**config.mk**
```make
export PLATFORM = asap7
export DESIGN_NAME = mode_counter
export DESIGN_NICKNAME = d
export VERILOG_FILES = /design/src/rtl/mode_counter_pkg.sv /design/src/rtl/mode_counter_enc.sv /design/src/rtl/mode_counter.sv
export SDC_FILE = /design/constraint.sdc
export NUM_CORES = 1
export LEC_CHECK = 0
export BUFFER_PORTS_ARGS = -buffer_cell BUFx3_ASAP7_75t_R
export CAP_MARGIN = 5
export CORE_MARGIN = 1
export CORE_UTILIZATION = 45
export CORNER = TC
export CTS_CLUSTER_DIAMETER = 15
export DETAILED_ROUTE_END_ITERATION = 6
export PLACE_DENSITY = 0.66
export SYNTH_ARGS = -nofsm -noshare
export SYNTH_HDL_FRONTEND = slang
export SYNTH_SLANG_ARGS = --single-unit
```
**constraint.sdc**
```tcl
# times in ps, capacitances in fF
create_clock -name clk -period 835 [get_ports clk]
set_input_delay 0 -clock clk [delete_from_list [all_inputs] [get_ports clk]]
set_output_delay 0 -clock clk [all_outputs]
set_load 1 [all_outputs]
```
**src/rtl/mode_counter_pkg.sv**
```systemverilog
// rtl/mode_counter_pkg.sv - mode encodings and modulus helper for mode_counter
package mode_counter_pkg;

    typedef enum logic [1:0] {
        MODE_BIN     = 2'b00,
        MODE_GRAY    = 2'b01,
        MODE_JOHNSON = 2'b10,
        MODE_RING    = 2'b11
    } mode_t;

    // Number of distinct indices the counter walks through in a given mode.
    function automatic int unsigned M(mode_t mode, int unsigned width);
        case (mode)
            MODE_BIN, MODE_GRAY: return 32'd1 << width;
            MODE_JOHNSON:        return 32'd2 * width;
            default:             return width;
        endcase
    endfunction

endpackage

```
**src/rtl/mode_counter_enc.sv**
```systemverilog
// rtl/mode_counter_enc.sv - combinational index-to-code encoder (binary, Gray, Johnson, ring)
module mode_counter_enc
    import mode_counter_pkg::*;
#(
    parameter int WIDTH = 4
) (
    input  logic [WIDTH-1:0] idx_i,
    input  mode_t            mode_i,
    output logic [WIDTH-1:0] code_o
);

    logic [31:0] k;
    logic [31:0] ones_k;
    logic [31:0] ones_all;
    logic [31:0] john_hi;
    logic [31:0] ring;

    always_comb begin
        k        = 32'(idx_i);
        ones_k   = (32'd1 << k) - 32'd1;
        ones_all = (32'd1 << WIDTH) - 32'd1;
        // Only meaningful when k > WIDTH; the zeros shifted in walk up from the LSB.
        john_hi  = ones_all << (k - 32'(WIDTH));
        ring     = 32'd1 << k;
        code_o   = '0;
        case (mode_i)
            MODE_BIN:     code_o = idx_i;
            MODE_GRAY:    code_o = idx_i ^ (idx_i >> 1);
            MODE_JOHNSON: code_o = (k <= 32'(WIDTH)) ? ones_k[WIDTH-1:0] : john_hi[WIDTH-1:0];
            default:      code_o = ring[WIDTH-1:0];
        endcase
    end

endmodule

```
**src/rtl/mode_counter.sv**
```systemverilog
// rtl/mode_counter.sv - multi-mode up/down counter with registered encoded state, tc and wrap
// Optional load path enabled by defining MODE_COUNTER_LOAD_EN.
module mode_counter
    import mode_counter_pkg::*;
#(
    parameter int WIDTH = 4
) (
    input  logic             clk,
    input  logic             reset,
`ifdef MODE_COUNTER_LOAD_EN
    input  logic             load,
    input  logic [WIDTH-1:0] d,
`endif
    input  logic             en,
    input  logic             Y,
    input  logic [1:0]       mode,
    output logic [WIDTH-1:0] Q,
    output logic             tc,
    output logic             wrap
);

    localparam logic [WIDTH:0]   MOD_ONE = (WIDTH+1)'(1);
    localparam logic [WIDTH-1:0] IDX_ONE = WIDTH'(1);

    mode_t            mode_e;
    logic [WIDTH:0]   mod_w;
    logic [WIDTH:0]   mod_m1;
    logic [WIDTH-1:0] last_idx;
    logic             in_range;

    logic [WIDTH-1:0] idx_q, idx_d;
    logic [WIDTH-1:0] q_q, code_d;
    logic             tc_q, tc_d;
    logic             wrap_q, wrap_d;

    assign mode_e   = mode_t'(mode);
    assign mod_w    = (WIDTH+1)'(M(mode_e, WIDTH));
    assign mod_m1   = mod_w - MOD_ONE;
    assign last_idx = mod_m1[WIDTH-1:0];
    assign in_range = ({1'b0, idx_q} < mod_w);

    always_comb begin
        idx_d  = idx_q;
        wrap_d = 1'b0;
`ifdef MODE_COUNTER_LOAD_EN
        if (load) begin
            idx_d = ({1'b0, d} < mod_w) ? d : '0;
        end else
`endif
        if (!in_range) begin
            // A mode change can leave the index beyond the new modulus.
            idx_d = '0;
        end else if (en) begin
            if (Y) begin
                if (idx_q == last_idx) begin
                    idx_d  = '0;
                    wrap_d = 1'b1;
                end else begin
                    idx_d = idx_q + IDX_ONE;
                end
            end else begin
                if (idx_q == '0) begin
                    idx_d  = last_idx;
                    wrap_d = 1'b1;
                end else begin
                    idx_d = idx_q - IDX_ONE;
                end
            end
        end
        tc_d = Y ? (idx_d == last_idx) : (idx_d == '0);
    end

    mode_counter_enc #(
        .WIDTH(WIDTH)
    ) u_enc (
        .idx_i (idx_d),
        .mode_i(mode_e),
        .code_o(code_d)
    );

    always_ff @(posedge clk or negedge reset) begin
        if (!reset) begin
            idx_q  <= '0;
            q_q    <= '0;
            tc_q   <= 1'b0;
            wrap_q <= 1'b0;
        end else begin
            idx_q  <= idx_d;
            q_q    <= code_d;
            tc_q   <= tc_d;
            wrap_q <= wrap_d;
        end
    end

    assign Q    = q_q;
    assign tc   = tc_q;
    assign wrap = wrap_q;

endmodule

```
==> results.md, run 1 <==
* Status: completed
* Post-route ant nets at 0
* Gr ovfl total at 0
* M2 Use GR at 0.108
* CTS Sinks at 10
* Port Buffers at 11
* Synth warn at 1
* IO Count at 12
* R2R depth at 7
* P_leak at 0.0107 uW
* Clock insertion delay at the later pin of the skew report at 40 ps
* M3 Track Usage GR at 0.110
* Area Growth Syn to Fin at 18.1%
* Syn Area/Cell at 0.133 sq um
* Post-CTS resize count at 0
* Min-Delay Path Depth at 3
* Max VDD drop at 2.65 mV
* Die area at 56.6 sq um
* GPL Wtd Cong at 0.472
* Slew @ Worst Pin at 93.7 ps
* Fin area at 16.2 sq um
* Setup Skew at 3.56 ps
* Fin. Hold Viols at 0
* Max_cap viols at 0
* RSZ-0062 raised after global routing: no
* DRC viols at 0
* Hold path endpoint: idx_q[0]$_DFF_PN0_
* Share of cells above drive strength 1 at 0.408
* Synth Cell Area at 13.7 sq um
* Most Used Layer, Global Route: M3
* Synth unique cells at 34
* Drt first pass iters at 2
* Worst r2r src: idx_q[3]$_DFF_PN0_
* Starting Density at 0.466
* Post-Synthesis Cells at 103
* # rows at 20
* Vias in the first global route at 925
* Async S/R FF share, synth at 1.00
* Pin count of the biggest net entering global routing at 18
* Required @ worst endpoint at 859 ps
* Wire length on M3 at 119 microns
* Max-slew headroom at 0.707
* Worst hold-check path type: input port to register
* M2 WL at 86 microns
* Total GRT Usage at 0.0520
* Worst Setup SP: idx_q[3]$_DFF_PN0_
* First-pass GRT wire length at 389 microns
* DPL Wire Length at 178 microns
* CP max FO at 8
* Clk slew on worst S/H paths at 21 ps
* Root Buffer: BUFx2
* GR Util M4 at 0.0115
* Pwr Density at 6170 nW/um^2
* R2r setup slk at 516 ps
* Dpl cell area at 15.3 sq um
* CTS tree: built
* Synth Register Bits at 10
* Die width at 7.52 microns
* Max Slew Vio Count at 0
* # diodes at 0
* Data arrival, critical path at 342 ps
* Initial DRC count at 23
* Core Box Area at 29.5 sq um
* Die H at 7.52 microns
* Nets at 132
* H-tree depth at 1
* Leading register cell type out of synthesis: DFFASRHQNx1
* DR WL M4 at 12 microns
* Sequential fraction of the synthesis area at 0.276
* Commonest cells after routing, fill and taps aside: 11 x INVx1, 11 x BUFx3, 10 x DFFASRHQNx1, 10 x TIEHIx1, 10 x BUFx2
* Setup TNS at 0 ps
* Final Critical Period at 319 ps
* WL/cell at 1.37 microns
* Via count of the routed design at 954
* Drt total wl at 226 microns
* Worst Path Class, Setup: register to register
* Bufs on Longest Clock Path at 2
* CP endpoint kind: register
* CTS Buf Count at 3
* Reg-to-reg endpoint: tc$_DFF_PN0_
* Finish-stage setup viols at 0
* Fmax achieved at 3140 MHz
* Final period utilization at 0.382
* Worst Hold Launch: mode[1]
* Critical Path Source Type: register
* Vias per cell at 5.78
==> Yosys cell counts, types with 3 or more instances <==
library cell  instances  area, sq um
AND4x1                3        0.306
AOI21x1               3        0.350
OR3x1                 8        0.700
XOR2x2                3        0.481
DFFASRHQNx1          10         3.79
XNOR2x2               3        0.481
OAI21x1               4        0.467
INVx1                11        0.481
AND2x2                3        0.262
NAND2x1               6        0.525
OA211x2               5        0.583
BUFx6f                3        0.437
AO21x1                6        0.525
OA21x2                3        0.306
BUFx3                 5        0.437
AND3x1                5        0.437
==> metrics by stage <==
stage	setup WS (ps)	power (uW)	utilization	cells	hold WS (ps)
finish	516	99.9	0.550	165	13.5
global route	507	104	0.550	165	13.3
CTS	518	101	0.550	165	10.7
detailed placement	520	87.4	0.519	154	-1.80
global placement	522	87.2	0.519	154	-1.77
floorplan	537	81.6	-	112	-21.2
==> final cells by class <==
class                           count  area [sq um]
Fill cell                         170          13.3
Tap cell                           40          1.17
Multi-Input combinational cell     70          8.31
Timing Repair Buffer               18          1.47
Inverter                           13         0.627
Tie cell                           10         0.437
Clock buffer                        4         0.394
Sequential cell                    10          3.79
==> what timing repair did <==
item	CTS	global route
setup buffers	0	0
hold buffers	7	0
hold endpoints to repair	14	0
==> worst max path at each step <==
| stage | endpoint | depth (start not counted) |
|---|---|---|
| 2_1_floorplan | tc$_DFF_PN0_ | 8 |
| 3_5_place_dp | tc$_DFF_PN0_ | 7 |
| 3_3_place_gp | tc$_DFF_PN0_ | 7 |
| 4_1_cts | tc$_DFF_PN0_ | 7 |
| 6_report | tc$_DFF_PN0_ | 7 |
| 5_1_grt | tc$_DFF_PN0_ | 7 |
==> sequential cells by signal, indices dropped and copies added (netlist names) <==
| register | cells |
|---|---|
| idx_q | 4 |
| tc | 1 |
| Q | 4 |
| wrap | 1 |
==> per-layer routing <==
layer / part of all wire / up-vias
M5: 0.031 / 0
M6: 0 / 0
M4: 0.053 / 6
M1: - / 390
M3: 0.53 / 25
M2: 0.38 / 533
M7: 0 / -
==> logic make-up after synthesis <==
logic type	after synthesis	share of synthesized area
AO/OA/AOI/OAI	31	0.285
XOR/XNOR	7	0.0829
buffers and inverters	22	0.115
flip-flops	10	0.276
other	1	0.00319
AND/OR/NAND/NOR	32	0.238
==> critical path, cell delays in order, from the launching register on <==
cell and delay, ps:
DFFASRHQNx1 96, INVx3 22, AO21x2 37, AO222x2 56, OR2x6 35, INVx3 11
OA211x2 26, AO21x1 19
==> power breakdown <==
group	leakage (uW)	internal [uW]	switching [uW]
clock network	0.000443	7.65	4.86
registers	0.00166	20.5	6.28
logic	0.00860	33.2	27.5
Power figures use the tool's default switching activity.
==> inputs of run 2 (changes only) <==
--- a/config.mk
+++ b/config.mk
@@ -5,6 +5,7 @@
 export SDC_FILE = /design/constraint.sdc
 export NUM_CORES = 1
 export LEC_CHECK = 0
+export ABC_AREA = 1
 export BUFFER_PORTS_ARGS = -buffer_cell BUFx3_ASAP7_75t_R
 export CAP_MARGIN = 5
 export CORE_MARGIN = 1
@@ -12,7 +13,7 @@
 export CORNER = TC
 export CTS_CLUSTER_DIAMETER = 15
 export DETAILED_ROUTE_END_ITERATION = 6
-export PLACE_DENSITY = 0.66
+export PLACE_DENSITY = 0.68
 export SYNTH_ARGS = -nofsm -noshare
 export SYNTH_HDL_FRONTEND = slang
 export SYNTH_SLANG_ARGS = --single-unit
==> constraint.sdc (replaced) <==
# times in ps, capacitances in fF
create_clock -name clk -period 270 [get_ports clk]
set_input_delay 0 -clock clk [delete_from_list [all_inputs] [get_ports clk]]
set_output_delay 0 -clock clk [all_outputs]
set_load 1 [all_outputs]
==> results.md, run 2 <==
* Filler instances at 172 (+1.2%)
* Vias in the first global route at 1,104 (+19%)
* CP endpoint kind: register
* CP max FO at 6 (-2)
* Wire length on M3 at 138 microns (+16%)
* Async S/R FF share, synth at 1.00 (unchanged)
* R2r setup slk at -5 ps (-522 ps)
* Worst hold-check path type: input port to async pin
* Share of cells above drive strength 1 at 0.389 (-0.0191)
* Max_cap viols at 0 (unchanged)
* Final period utilization at 1.02 (+0.638)
* Setup WS post-layout at -5.38 ps (-522 ps)
* CTS tree: built
* H-tree depth at 1 (unchanged)
* Commonest non-fill, non-tap cell in the layout: BUFx3
* GPL Wtd Cong at 0.459 (-2.9%)
* Starting Density at 0.466 (about the same)
* Fin util at 0.637 (+0.0868)
* Final Power at 477 uW (+380%)
* CTS Sinks at 10 (unchanged)
* Port Buffers at 11 (unchanged)
* Bufs on Longest Clock Path at 2 (unchanged)
* Data arrival, critical path at 296 ps (-46 ps)
* Top-count cell post-synth: NAND2x1
* DR WL M4 at 24 microns (+100%)
* Synth unique cells at 28 (-18%)
* Synth Register Bits at 10 (unchanged)
* Pwr Density at 22,800 nW/um^2 (+270%)
* Drt total wl at 271 microns (+20%)
* Leading area contributor after synthesis: DFFASRHQNx1
* Die area at 61.2 sq um (+8.2%)
* Yosys top cell area share at 0.248 (-0.0280)
* Initial DRC count at 19 (-17%)
* CTS Buf Count at 3 (unchanged)
* P_leak at 0.0157 uW (+46%)
* Post-route ant nets at 0 (unchanged)
* Failing checks: negative setup slack
* Setup Skew at 2.45 ps (-1.11 ps)
* DRC viols at 0 (unchanged)
* Via count of the routed design at 1,167 (+22%)
* Synth Cell Area at 15.3 sq um (+11%)
* Final Critical Period at 275 ps (-43.4 ps)
* Pin count of the biggest net entering global routing at 11 (-7)
* Max VDD drop at 14.5 mV (+450%)
* Sequential fraction of the synthesis area at 0.248 (-0.0280)
* DPL Wire Length at 224 microns (+26%)
* Max Slew Vio Count at 0 (unchanged)
* Die width at 7.82 microns (+4.0%)
* Drt first pass iters at 2 (unchanged)
* Synth warn at 1 (unchanged)
* Clk slew on worst S/H paths at 20 ps (about the same)
* Finish-stage setup viols at 5 (+5)
* Slew @ Worst Pin at 70.5 ps (-23.1 ps)
* M2 WL at 100 microns (+16%)
* Post-Synthesis Cells at 132 (+28%)
* IO Count at 12 (unchanged)
* RSZ-0062 raised after global routing: yes
* First-pass GRT wire length at 468 microns (+20%)
* Status: finished, violations left
* Max-slew headroom at 0.780 (+0.0723)
* Leading register cell type out of synthesis: DFFASRHQNx1
* Area contributors post-synth: DFFASRHQNx1 25%, NAND2x1 14%, AOI21x1 12%
* Gr ovfl total at 0 (unchanged)
* Die H at 7.82 microns (+4.0%)
* Total GRT Usage at 0.0611 (+0.00910)
* # rows at 21 (+5.0%)
* Vias per cell at 5.26 (-9.1%)
* Required @ worst endpoint at 291 ps (-568 ps)
* # diodes at 0 (unchanged)
* Commonest cells after routing, fill and taps aside: 29 x BUFx3, 21 x INVx1, 21 x NAND2x1, 16 x AOI21x1
* Syn Area/Cell at 0.116 sq um (-13%)
* Area Growth Syn to Fin at 36.7%
* Fmax achieved at 3630 MHz (+16%)
* Nets at 187 (+42%)
* Worst Path Class, Setup: register to register
* Setup TNS at -17.6 ps (-17.6 ps)
* WL/cell at 1.22 microns (-11%)
* Fin. Hold Viols at 0 (unchanged)
* Worst hold slack at 1.56 ps (-11.9 ps)
* Top cells by count, synth: 25 x NAND2x1, 23 x INVx1, 16 x AOI21x1
* Core Box Area at 32.8 sq um (+11%)
* Critical Path Source Type: register
* Clock insertion delay at the later pin of the skew report at 39 ps (about the same)
* Root Buffer: BUFx2
## run 2: logic make-up after synthesis
logic type | count (synthesis) | share of synthesized area
and+or+nand+nor | 49 | 0.310
buffers and inverters | 34 | 0.141
DFF | 10 | 0.248
other | 1 | 0.00287
xor gates and xnor gates | 4 | 0.0439
AOI/OAI and AO/OA | 34 | 0.253
## run 2: path summary, 6_finish.rpt
check / startpoint / end / depth (start not counted)
min in group clk: en / wrap$_DFF_PN0_ / 2
hold / removal: reset / idx_q[0]$_DFF_PN0_ / 4
setup reg to reg: idx_q[2]$_DFF_PN0_ / Q[0]$_DFF_PN0_ / 10
setup / recovery: idx_q[2]$_DFF_PN0_ / Q[0]$_DFF_PN0_ / 10
hold reg to reg: idx_q[2]$_DFF_PN0_ / idx_q[2]$_DFF_PN0_ / 4
max in group asynchronous: reset / Q[2]$_DFF_PN0_ / 4
## run 2: stage by stage
stage	setup WS (ps)	instances	cell area [sq um]
floorplan	-6.32	141	15.8
global placement	-8.42	206	18.9
detailed placement	-11.3	206	18.9
CTS	-5.98	220	20.5
global route	-12.7	222	20.9
finish	-5.38	222	20.9
## run 2: per-layer routing
| metal | vias to the layer above | GRT usage | part of all wire |
|---|---|---|---|
| M2 | 616 | 0.133 | 0.37 |
| M5 | 0 | 0.0238 | 0.030 |
| M6 | 0 | 0 | 0 |
| M7 | - | 0 | 0 |
| M1 | 485 | - | - |
| M3 | 58 | 0.130 | 0.51 |
| M4 | 8 | 0.0111 | 0.089 |
## run 2: what timing repair did
item / CTS / global route
resized for setup: 7 / 4
endpoints found under the setup margin: 5 / 5
gates cloned: 0 / 0
pin swaps: 10 / 13
hold endpoints to repair: 12 / 0
hold buffers: 6 / 0
setup buffers: 4 / 2
## run 2: cell type report
class                           count  area [sq um]  area share
Clock buffer                        4         0.394      0.0189
Inverter                           28          1.44      0.0692
Multi-Input combinational cell     87          9.75       0.468
Sequential cell                    10          3.79       0.182
Tap cell                           42          1.22      0.0587
Tie cell                           10         0.437      0.0210
Timing Repair Buffer               41          3.82       0.183
## run 2: where the power goes
group	total (uW)	switching, uW	internal [uW]
clock network	38.4	14.8	23.6
logic	363	198	166
registers	75.0	7.25	67.7
total	477	220	257
## run 2: critical path, stage by stage (launching register included)
cell and delay (ps):
DFFASRHQNx1 61, BUFx6f 25, INVx5 9, AO21x1 26
NAND2x2 21, NAND2x2 13, NAND2x1 13, AOI21x1 28
AOI21x1 29, AOI21x1 15, AOI21x1 15
==> inputs of run 3 (changes only) <==
--- a/config.mk
+++ b/config.mk
@@ -5,7 +5,6 @@
 export SDC_FILE = /design/constraint.sdc
 export NUM_CORES = 1
 export LEC_CHECK = 0
-export ABC_AREA = 1
 export BUFFER_PORTS_ARGS = -buffer_cell BUFx3_ASAP7_75t_R
 export CAP_MARGIN = 5
 export CORE_MARGIN = 1
==> results.md, run 3 (synthesis results as in run 1) <==
* CP peak stage delay at 77 ps (+17 ps)
* CP endpoint kind: register
* Filler instances at 156 (-9.3%)
* First-pass GRT wire length at 433 microns (-7.5%)
* Final period utilization at 1.09 (+0.0695)
* Clk network pwr share at 0.111 (+0.030)
* Drt first pass iters at 2 (unchanged)
* Slowest-stage cell, CP: DFFASRHQNx1
* Max VDD drop at 10.8 mV (-26%)
* CP max FO at 7 (+1)
* Fmax achieved at 3400 MHz (-6.4%)
* Sw Pwr at 133 uW (-40%)
* Slew @ Worst Pin at 51.5 ps (-19.0 ps)
* CTS Buf Count at 3 (unchanged)
* Worst Path Class, Setup: register to register
* Commonest cells after routing, fill and taps aside: 30 x BUFx3, 10 x DFFASRHQNx1, 10 x TIEHIx1, 10 x INVx1, 9 x BUFx2
* P_leak at 0.0133 uW (-15%)
* Final Power at 360 uW (-24%)
* Root Buffer: BUFx2
* CP Cell Sequence: BUFx3 -> XOR2x2 -> AND2x2 -> XNOR2x2 -> AND2x2 -> AO32x1 -> OR3x1
* Pin count of the biggest net entering global routing at 14 (+3)
* Nets at 151 (-19%)
* Via count of the routed design at 1,104 (-5.4%)
* Gr ovfl total at 0 (unchanged)
* # rows at 20 (-4.8%)
* Die width at 7.52 microns (-3.9%)
* Vias per cell at 6.00 (+14%)
* Pint at 227 uW (-12%)
* Core Box Area at 29.5 sq um (-10%)
* CTS Sinks at 10 (unchanged)
* Finish-stage setup viols at 5 (unchanged)
* DRC viols at 0 (unchanged)
* Flop pwr share at 0.207 (+0.050)
* Worst r2r src: idx_q[0]$_DFF_PN0_
* Fin. Hold Viols at 6 (+6)
* Top sig layer: M5
* IO Count at 12 (unchanged)
* Max Slew Vio Count at 0 (unchanged)
* Reg-to-reg endpoint: Q[2]$_DFF_PN0_
* Critical Path Source Type: register
* Setup Skew at 2.89 ps (+0.449 ps)
* CTS tree: built
* R2r setup slk at -24 ps (-19 ps)
* # diodes at 0 (unchanged)
* H-tree depth at 1 (unchanged)
* Starting Density at 0.466 (about the same)
* Fin util at 0.610 (-0.0265)
* Wire length on M3 at 137 microns (-0.72%)
* Vias in the first global route at 1,011 (-8.4%)
* Bufs on Longest Clock Path at 2 (unchanged)
* Commonest non-fill, non-tap cell in the layout: BUFx3
* Drt total wl at 261 microns (-3.7%)
* GPL Wtd Cong at 0.461 (+0.37%)
* Worst hold slack at -0.970 ps (-2.53 ps)
* M2 WL at 97 microns (-3.0%)
* Status: finished, violations left
* Max_cap viols at 0 (unchanged)
* WL/cell at 1.42 microns (+16%)
* DPL Wire Length at 192 microns (-14%)
* Max-slew headroom at 0.839 (+0.0594)
* Worst hold-check path type: input port to async pin
* Total GRT Usage at 0.0579 (-0.00312)
* Initial DRC count at 17 (-2)
* Port Buffers at 11 (unchanged)
* Clock insertion delay at the later pin of the skew report at 41 ps (+2 ps)
* Combinational Power Share at 0.681 (-0.081)
* Area Growth Syn to Fin at 31.0%
* Die area at 56.6 sq um (-7.6%)
* R2R depth at 7 (-3)
* Data arrival, critical path at 329 ps (+33 ps)
* Most used cell along the critical path: AND2x2
* Pwr Density at 20,000 nW/um^2 (-12%)
* Sw frac at 0.369 (-0.0919)
* Pre-CTS setup slack at -23.4 ps (-12.1 ps)
* Failing checks: negative hold slack, negative setup slack
* DR WL M4 at 18 microns (-25%)
* Share of cells above drive strength 1 at 0.500 (+0.111)
* Post-route ant nets at 0 (unchanged)
* Clk slew on worst S/H paths at 22 ps (+2 ps)
* Setup WS post-layout at -24.1 ps (-18.8 ps)
* Required @ worst endpoint at 305 ps (+14 ps)
* Final Critical Period at 294 ps (+18.8 ps)
* Die H at 7.52 microns (-3.9%)
* RSZ-0062 raised after global routing: yes
[run 3: cell count changes in the layout (fill, tap and decap cells not counted), sizes merged, moves of 3 or more]
cell   change
AND3       +4
AND4       +3
AOI21     -13
BUF        -4
INV       -15
NAND2     -22
NOR2      -11
OA211      +4
OAI21      -4
OR3        +6
XNOR2      +3
[run 3: how the worst max path moves through the flow]
stage / from / depth (start not counted) / endpoint
2_1_floorplan: idx_q[2]$_DFF_PN0_ / 7 / Q[2]$_DFF_PN0_
3_3_place_gp: idx_q[1]$_DFF_PN0_ / 7 / Q[2]$_DFF_PN0_
3_5_place_dp: idx_q[0]$_DFF_PN0_ / 7 / Q[2]$_DFF_PN0_
4_1_cts: idx_q[0]$_DFF_PN0_ / 7 / Q[2]$_DFF_PN0_
5_1_grt: idx_q[0]$_DFF_PN0_ / 7 / Q[2]$_DFF_PN0_
6_report: idx_q[0]$_DFF_PN0_ / 7 / Q[2]$_DFF_PN0_
[run 3: power by group through the flow]
stage               Combinational, uW  Clock [uW]  Sequential (uW)
floorplan                         179           0             76.2
global placement                  235           0             75.0
detailed placement                236           0             75.5
CTS                               242        39.8             74.5
global route                      255        41.0             75.4
finish                            245        40.1             74.6
[run 3: per-layer routing]
layer / GRT usage / vias up
M7: 0 / -
M6: 0 / 0
M5: 0.0250 / 0
M4: 0.0101 / 6
M3: 0.121 / 53
M2: 0.127 / 617
M1: - / 428
[run 3: what timing repair did]
| item | 4_1_cts | 5_1_grt |
|---|---|---|
| setup buffers | 1 | 2 |
| pin swaps | 4 | 6 |
| hold endpoints to repair | 13 | 0 |
| resized for setup | 1 | 0 |
| hold buffers | 6 | 0 |
| endpoints found under the setup margin | 5 | 5 |
[run 3: critical path: cells and delay by family (launching register included)]
kind            cells  cell delay [ps]
flops               1               77
buf+inv             1               30
compound gates      1               31
simple gates        3               73
xor+xnor            2               75
[run 3: per-stage QoR]
step	cells	hold WS, ps	area [sq um]	TNS (ps)
2_1_floorplan	112	-21.2	14.2	-64.2
3_3_place_gp	171	-1.58	16.9	-63.7
3_5_place_dp	171	-1.55	16.9	-85.0
4_1_cts	182	0.123	17.8	-84.9
5_1_grt	184	2.53	18.0	-128
6_report	184	-0.970	18.0	-98.4
[run 3: final cells by class]
type	instances	area, sq um	area share
multi-input combinational	70	8.33	0.463
inverter	13	0.656	0.0365
clock buffer	4	0.394	0.0219
tap	40	1.17	0.0649
timing repair buffer	37	3.21	0.178
tie	10	0.437	0.0243
sequential	10	3.79	0.211
